$ cat config.mk
export PLATFORM = asap7
export DESIGN_NAME = int_to_float
export DESIGN_NICKNAME = d
export VERILOG_FILES = /design/src/rtl/int_to_float_pkg.sv /design/src/rtl/int_to_float_round_nearest_even.sv /design/src/rtl/int_to_float.sv
export SDC_FILE = /design/constraint.sdc
export NUM_CORES = 1
export LEC_CHECK = 0
export BUFFER_PORTS_ARGS = -buffer_cell BUFx2_ASAP7_75t_R
export CORE_MARGIN = 1.5
export CORE_UTILIZATION = 31
export CORNER = WC
export CTS_BUF_LIST = BUFx8_ASAP7_75t_R
export CTS_CLUSTER_DIAMETER = 20
export DETAILED_ROUTE_END_ITERATION = 8
export GPL_TIMING_DRIVEN = 0
export SYNTH_ARGS = -nofsm -noshare
export SYNTH_HDL_FRONTEND = slang
export SYNTH_SLANG_ARGS = --single-unit
export TNS_END_PERCENT = 50
$ cat constraint.sdc
# times in ps, capacitances in fF
create_clock -name clk -period 700 [get_ports clk]
set_clock_uncertainty 10 [all_clocks]
set_input_delay 0 -clock clk [delete_from_list [all_inputs] [get_ports clk]]
set_output_delay 0 -clock clk [all_outputs]
set_load 2 [all_outputs]
$ cat src/rtl/int_to_float_pkg.sv
// Shared single-precision float definitions: field widths, exponent bias and
// the conversion state encoding, common to the int-to-float and adder stages.
package int_to_float_pkg;

  localparam int unsigned SIGN_W         = 1;
  localparam int unsigned EXP_W          = 8;
  localparam int unsigned MAN_W          = 23;
  localparam int unsigned FLOAT_W        = SIGN_W + EXP_W + MAN_W;
  localparam int unsigned FLOAT_EXP_BIAS = 127;

  typedef enum logic [2:0] {
    IDLE,
    ABS,
    NORM,
    ROUND,
    OUT
  } conv_state_e;

endpackage

$ cat src/rtl/int_to_float_round_nearest_even.sv
// Round a normalised magnitude (hidden bit dropped) to a 23-bit mantissa using
// round-to-nearest, ties-to-even; a carry out of the mantissa bumps the exponent.
module round_nearest_even
  import int_to_float_pkg::*;
(
  input  logic [30:0]      mag_i,
  input  logic [EXP_W-1:0] exp_i,
  output logic [MAN_W-1:0] man_o,
  output logic [EXP_W-1:0] exp_o
);

  logic             guardBit;
  logic             stickyBit;
  logic             roundUp;
  logic [MAN_W:0]   manSum;
  logic             manCarry;

  assign guardBit  = mag_i[7];
  assign stickyBit = |mag_i[6:0];
  // The mantissa LSB breaks exact ties toward an even result.
  assign roundUp   = guardBit & (stickyBit | mag_i[8]);
  assign manSum    = {1'b0, mag_i[30:8]} + {{MAN_W{1'b0}}, roundUp};
  assign manCarry  = manSum[MAN_W];

  assign man_o = manCarry ? '0 : manSum[MAN_W-1:0];
  assign exp_o = exp_i + {{(EXP_W-1){1'b0}}, manCarry};

endmodule

$ cat src/rtl/int_to_float.sv
// Multi-cycle signed 32-bit integer to IEEE-754 single converter with a
// valid/ready handshake on each side; normalises one bit position per cycle.
module int_to_float
  import int_to_float_pkg::*;
#(
  parameter int unsigned EXP_BIAS = FLOAT_EXP_BIAS
) (
  input  logic               clk,
  input  logic               rst,
  input  logic               in_valid,
  input  logic [FLOAT_W-1:0] in_data,
  output logic               in_ready,
  output logic               out_valid,
  output logic [FLOAT_W-1:0] out_data,
  input  logic               out_ready
);

  // A full 32-bit magnitude has its MSB at weight 2^31.
  localparam logic [EXP_W-1:0] EXP_TOP = EXP_W'(EXP_BIAS + 31);

  conv_state_e         state_q, state_d;
  logic [SIGN_W-1:0]   sign_q, sign_d;
  logic [31:0]         mag_q, mag_d;
  logic [EXP_W-1:0]    exp_q, exp_d;
  logic [FLOAT_W-1:0]  out_q, out_d;

  logic [31:0]         absMag;
  logic [MAN_W-1:0]    rndMan;
  logic [EXP_W-1:0]    rndExp;

  assign absMag = sign_q[0] ? (~mag_q + 32'd1) : mag_q;

  round_nearest_even u_round (
    .mag_i (mag_q[30:0]),
    .exp_i (exp_q),
    .man_o (rndMan),
    .exp_o (rndExp)
  );

  always_ff @(posedge clk) begin
    if (rst) begin
      state_q <= IDLE;
      sign_q  <= '0;
      mag_q   <= '0;
      exp_q   <= '0;
      out_q   <= '0;
    end else begin
      state_q <= state_d;
      sign_q  <= sign_d;
      mag_q   <= mag_d;
      exp_q   <= exp_d;
      out_q   <= out_d;
    end
  end

  always_comb begin
    state_d = state_q;
    sign_d  = sign_q;
    mag_d   = mag_q;
    exp_d   = exp_q;
    out_d   = out_q;
    unique case (state_q)
      IDLE: begin
        if (in_valid) begin
          sign_d  = in_data[FLOAT_W-1 -: SIGN_W];
          mag_d   = in_data;
          state_d = ABS;
        end
      end
      ABS: begin
        mag_d = absMag;
        exp_d = EXP_TOP;
        if (absMag == 32'd0) begin
          out_d   = '0;
          state_d = OUT;
        end else begin
          state_d = NORM;
        end
      end
      NORM: begin
        if (mag_q[31]) begin
          state_d = ROUND;
        end else begin
          mag_d = {mag_q[30:0], 1'b0};
          exp_d = exp_q - EXP_W'(1);
        end
      end
      ROUND: begin
        out_d   = {sign_q, rndExp, rndMan};
        state_d = OUT;
      end
      OUT: begin
        if (out_ready) begin
          state_d = IDLE;
        end
      end
      default: state_d = IDLE;
    endcase
  end

  assign in_ready  = (state_q == IDLE);
  assign out_valid = (state_q == OUT);
  assign out_data  = out_q;

endmodule

==> impl_metrics.json, run 1 <==
{
  "outcome": "complete, no violations",
  "die-area_um2": 387,
  "synthCells": 743,
  "ir_drop_uv": 2870,
  "crit_family": "simple AND/OR/NAND/NOR gates",
  "yosysSeqAreaShare_pct": 25.7,
  "dp_hpwl_um": 1840,
  "period_needed_ps": 684,
  "cts_tree": "built",
  "clock_latency_ps": 79,
  "drc_errors": 0,
  "max_stage_delay_ps": 121,
  "h-tree-depth": 3,
  "fillers": 1471,
  "grt_pass1_vias": 6529,
  "p_leak_nw": 1270,
  "layout.cells.most_common": "BUFx2",
  "synth_area_leaders": "DFFHQNx1, OR3x1, BUFx2, OA21x2, INVx1",
  "fin_area_um2": 98.2,
  "finalSetupViolations": 0,
  "avgSynthCellArea_um2": 0.116,
  "rows": 61,
  "die_w_um": 19.7,
  "tns_ps": 0,
  "dr.pass1.iters": 4,
  "area_growth_pct": 13.8,
  "grt_max_degree": 13,
  "hold_path_class": "in2reg",
  "slowest_stage": "DFFHQNx1",
  "syn-cell-area_um2": 86.2,
  "clock_sinks": 76,
  "power.density_mw_per_mm2": 8530,
  "drive_above_1_share_pct": 43.6,
  "route.m4.wl_um": 247,
  "core_area_um2": 274,
  "avgRoutedWirePerCell_um": 2.61,
  "synth_top_area_share_pct": 25.7,
  "vias": 7501,
  "drtAntennaViolNets": 0,
  "maxCapViolations": 0,
  "cts_made_buffers": 9,
  "cp.required_ps": 763,
  "slew_viol_final": 0,
  "fmax_mhz": 1460,
  "worst-path-buf-inv": 2,
  "ys_warn_count": 1,
  "drt_iter0_markers": 128,
  "die_height_um": 19.7,
  "m3WireLength_um": 1170,
  "antenna_cells": 0,
  "grt_pass1_wl_um": 3710,
  "vias_per_cell": 7.77,
  "portBuffers": 68,
  "gr-total-overflow": 0,
  "yosysUniqueCellTypes": 41,
  "timing.final.crit_share_pct": 97.7,
  "critical_path.max_fanout": 10,
  "ios": 70,
  "cts_buffer_depth": 2,
  "path_clk_slew_ps": 23,
  "hold_viol": 0,
  "grtUsageTotal_pct": 7.70,
  "synth_largest_area_cell": "DFFHQNx1",
  "relSlewSlack_pct": 64.9,
  "async_flop_share_pct": 0,
  "drt-total-wl_um": 2520,
  "rsz0062_at_grt": "false",
  "cp_cell_sequence": "AND4x1, AND4x2, OA31x2, AND5x2, AND5x2, AND5x2, AND2x4, BUFx12f, BUFx12f, OAI21x1",
  "final_cell_mix": "BUFx2, INVx1, DFFHQNx1",
  "worstSetupEndpointType": "flop",
  "worst_slew_pin_slew_ps": 112,
  "start_util_pct": 31.5,
  "syn_nets": 779,
  "gp_congestion": 0.566,
  "nNetsFinal": 876,
  "placed_cell_area_um2": 94.7,
  "synth_ff_type": "DFFHQNx1",
  "crit_arrival_ps": 747,
  "cts-root-buf": "BUFx8",
  "start_kind": "flop",
  "ys_ff_latch": 76,
  "wl_m2_um": 1020,
  "path_class": "reg2reg",
  "crit_path_frequent_cell": "AND5x2"
}
[what timing repair did]
item                                    in CTS  in global routing
endpoints found under the setup margin       0                  7
setup buffers                                0                  2
hold buffers                                16                  0
resized for setup                            0                  0
endpoints found under the hold margin       11                  0
[kinds of logic after synthesis]
| family | after synthesis | share of synthesized area [%] |
|---|---|---|
| compound gates | 215 | 30.0 |
| xor+xnor | 23 | 4.28 |
| buf+inv | 179 | 12.6 |
| flops | 76 | 25.7 |
| simple gates | 250 | 27.3 |
[sequential cells by signal, summed over array words and instances, names as in the netlist]
signal / cells
exp_q: 8
mag_q: 32
out_data: 32
sign_q: 1
state_q: 3
[final timing paths]
check | endpoint | slack [ps] | cells after the start | startpoint
worst max-delay path | out_data[2]$_SDFFE_PP0P_ | 16 | 10 | mag_q[13]$_SDFFE_PP0P_
worst min-delay path | mag_q[15]$_SDFFE_PP0P_ | 0.3 | 5 | in_data[15]
worst max register to register | out_data[2]$_SDFFE_PP0P_ | 16 | 10 | mag_q[13]$_SDFFE_PP0P_
worst min register to register | out_data[21]$_SDFFE_PP0P_ | 94 | 2 | out_data[21]$_SDFFE_PP0P_
[report_power, final]
part           leakage, nW  total [W]  internal, W  switching, W
logic                 1030   0.000560     0.000264      0.000295
registers              202   0.000197     0.000162     0.0000349
clock network         38.0  0.0000795    0.0000400     0.0000395
total                 1270   0.000837     0.000466      0.000370
[final cells by class]
type | count | area [µm²] | share of cell area, %
clock buffer | 10 | 1.75 | 1.78
tap | 122 | 3.56 | 3.62
sequential | 76 | 22.2 | 22.6
buffer | 82 | 6.66 | 6.79
timing repair buffer | 86 | 6.27 | 6.39
inverter | 97 | 4.24 | 4.32
multi-input combinational | 488 | 53.2 | 54.2
clock inverter | 5 | 0.350 | 0.357
[per-stage QoR]
step           std cells  hold WS, ps  setup WS [ps]  utilization, %  power [W]
6_report             966        0.269           16.0            35.8   0.000837
5_1_grt              966         1.81           6.60            35.8   0.000864
4_1_cts              964       0.0322           22.8            35.8   0.000830
3_5_place_dp         933         40.6           22.9            34.6   0.000750
3_3_place_gp         933         41.3           22.6            34.6   0.000749
2_1_floorplan        743         5.77           67.8               -   0.000660
[routing by layer]
layer	GRT usage [%]	part of all wire [%]
M7	0	0
M6	0	0
M5	2.27	3.5
M4	2.21	9.8
M3	14.6	46
M2	18.4	40
[synthesized netlist by cell type, drive strengths merged (11+ instances only)]
cell type and count:
AND2 38, AND3 17, AND4 25, AND5 11, AO21 46, AOI21 15, BUF 82, DFFHQN 76
INV 97, NAND2 44, NOR2 30, OA21 49, OA211 15, OA222 15, OA33 24, OAI21 22
OR3 64, XNOR2 22
[worst reg2reg max path, stage by stage (launching register included)]
cell,delay [ps]
DFFHQNx1,121
AND4x1,78
AND4x2,83
OA31x2,54
AND5x2,61
AND5x2,63
AND5x2,86
AND2x4,46
BUFx12f,29
BUFx12f,33
OAI21x1,17
(Power assumes the default switching activity.)
==> run 2, diff against run 1 <==
--- a/config.mk
+++ b/config.mk
@@ -7,7 +7,7 @@
 export LEC_CHECK = 0
 export BUFFER_PORTS_ARGS = -buffer_cell BUFx2_ASAP7_75t_R
 export CORE_MARGIN = 1.5
-export CORE_UTILIZATION = 31
+export CORE_UTILIZATION = 43
 export CORNER = WC
 export CTS_BUF_LIST = BUFx8_ASAP7_75t_R
 export CTS_CLUSTER_DIAMETER = 20
==> run 2 against run 1 <==
  * Total power rose by 0.76%
  * Critical endpoint is now out_data[3]$_SDFFE_PP0P_
  * Maximum frequency rose by 0.10%
  * Via count rose by 0.91%
  * Register-to-register slack barely moved
  * Cell count fell by 1.2%
  * Critical path type unchanged
==> impl_metrics.json, run 2 (synthesis results as in run 1) <==
{
  "seq_area_um2": 22.2,
  "grt_pass1_wl_um": 3710,
  "worst_slew_pin_slew_ps": 114,
  "multi_input_area_um2": 53.2,
  "gp_congestion": 0.581,
  "drt_iter0_markers": 191,
  "p_leak_nw": 1280,
  "vias_per_cell": 7.93,
  "rows": 52,
  "placed_cell_area_um2": 94.2,
  "cp.required_ps": 764,
  "relSlewSlack_pct": 64.4,
  "crit_path_frequent_cell": "AND5x2",
  "fin_area_um2": 98.1,
  "r2r_slack_ps": 17,
  "cp_cell_sequence": "AND4x1, AND4x2, OA31x2, AND5x2, AND5x2, AND5x2, AND2x4, BUFx12f, BUFx12f, OAI21x1",
  "route.m4.wl_um": 256,
  "vias": 7569,
  "rr_startpoint": "mag_q[13]$_SDFFE_PP0P_",
  "fillers": 1116,
  "period_needed_ps": 683,
  "final_cell_mix": "BUFx2, INVx1, DFFHQNx1",
  "power_switching_w": 0.000374,
  "max_stage_delay_ps": 122,
  "antenna_cells": 0,
  "die-area_um2": 294,
  "top_layer_used": "M5",
  "die_w_um": 17.2,
  "dr.pass1.iters": 4,
  "worst_hold_slack_ps": 2.98,
  "maxCapViolations": 0,
  "clock_latency_ps": 78,
  "rr_endpoint": "out_data[3]$_SDFFE_PP0P_",
  "holdPathStages": 5,
  "finalSetupViolations": 0,
  "drt-total-wl_um": 2470,
  "avgRoutedWirePerCell_um": 2.59,
  "cts_buffer_depth": 2,
  "cts_made_buffers": 9,
  "reg2reg_depth": 10,
  "power.density_mw_per_mm2": 8590,
  "clock_sinks": 76,
  "dp_hpwl_um": 1790,
  "dp_cells": 915,
  "rsz0062_at_grt": "false",
  "combPwrFrac_pct": 66.7,
  "worstSetupEndpointType": "flop",
  "start_kind": "flop",
  "power_w": 0.000843,
  "final_cells": 954,
  "slew_viol_final": 0,
  "cts-root-buf": "BUFx8",
  "path_class": "reg2reg",
  "start_util_pct": 43.4,
  "nNetsFinal": 881,
  "crit_family": "simple AND/OR/NAND/NOR gates",
  "tns_ps": 0,
  "ios": 70,
  "outcome": "complete, no violations",
  "slowest_stage": "DFFHQNx1",
  "grt_pass1_vias": 6703,
  "grt_max_degree": 14,
  "fmax_mhz": 1460,
  "core_area_um2": 199,
  "clkPwrFrac_pct": 9.8,
  "path_clk_slew_ps": 26,
  "portBuffers": 68,
  "swShare_pct": 44.4,
  "timing.final.crit_share_pct": 97.6,
  "crit_arrival_ps": 747,
  "worst-path-buf-inv": 2,
  "h-tree-depth": 3,
  "drtAntennaViolNets": 0,
  "hold_path_class": "in2reg",
  "cts_tree": "built",
  "layout.cells.most_common": "BUFx2",
  "grtUsageTotal_pct": 9.84,
  "wl_m2_um": 984,
  "hp-start": "in_data[15]",
  "drc_errors": 0,
  "die_height_um": 17.2,
  "gr-total-overflow": 0,
  "m3WireLength_um": 1170,
  "hold_viol": 0,
  "drive_above_1_share_pct": 44.0,
  "post_cts_resized": 0,
  "area_growth_pct": 13.8,
  "ir_drop_uv": 2620,
  "critical_path.max_fanout": 10,
  "worst_hold_path.endpoint": "mag_q[15]$_SDFFE_PP0P_",
  "seq_power_share_pct": 23.4,
  "p_int_w": 0.000468
}
[run 2: cell count changes in the layout (fill, tap and decap cells not counted)]
cell / delta
INVx5: +2
INVx3: +1
INVx4: -1
INVx2: -1
BUFx2: +5
[run 2: worst reg2reg max path, stage by stage (launching register included)]
cell and delay, ps:
DFFHQNx1 122, AND4x1 79, AND4x2 81, OA31x2 55, AND5x2 62, AND5x2 63
AND5x2 84, AND2x4 46, BUFx12f 29, BUFx12f 32, OAI21x1 16
[run 2: metrics by stage]
step	worst slack [ps]	utilization [%]
floorplan	67.8	-
global placement	25.2	47.4
global route	6.18	49.4
CTS	21.8	49.3
finish	16.7	49.4
detailed placement	21.8	47.4
[run 2: cell type report]
class / instances / share of cell area (%)
Tap cell: 104 / 3.09
Sequential cell: 76 / 22.6
Clock inverter: 6 / 0.490
Timing Repair Buffer: 91 / 6.76
Multi-Input combinational cell: 488 / 54.2
Buffer: 82 / 6.79
Inverter: 97 / 4.32
Clock buffer: 10 / 1.78
[run 2: power groups by stage]
stage / registers (W) / logic (W) / clock network (W)
after floorplan: 0.000194 / 0.000466 / 0
after global placement: 0.000201 / 0.000544 / 0
after detailed placement: 0.000201 / 0.000548 / 0
after CTS: 0.000197 / 0.000552 / 0.0000836
after global routing: 0.000200 / 0.000582 / 0.0000868
final: 0.000198 / 0.000563 / 0.0000827
[run 2: worst max path at each step]
stage                                      start                         to  slack, ps  cells after the start
after floorplan           mag_q[10]$_SDFFE_PP0P_  out_data[30]$_SDFFE_PP0P_         68                     10
after global placement     mag_q[1]$_SDFFE_PP0P_   out_data[7]$_SDFFE_PP0P_         25                     11
after detailed placement   mag_q[1]$_SDFFE_PP0P_   out_data[2]$_SDFFE_PP0P_         22                     11
after CTS                  mag_q[1]$_SDFFE_PP0P_   out_data[2]$_SDFFE_PP0P_         22                     11
after global routing      mag_q[13]$_SDFFE_PP0P_  out_data[30]$_SDFFE_PP0P_          6                     10
final                     mag_q[13]$_SDFFE_PP0P_   out_data[3]$_SDFFE_PP0P_         17                     10
[run 2: metal layers]
layer | vias to the layer above | track usage (%)
M6 | 0 | 0
M3 | 569 | 19.5
M4 | 73 | 2.10
M5 | 0 | 2.40
M1 | 2842 | -
M2 | 4085 | 23.5
M7 | - | 0
[run 2: timing repair]
item	in CTS	in global routing
setup endpoints to repair	0	2
hold buffers	20	0
hold endpoints to repair	14	0
setup buffers	0	3
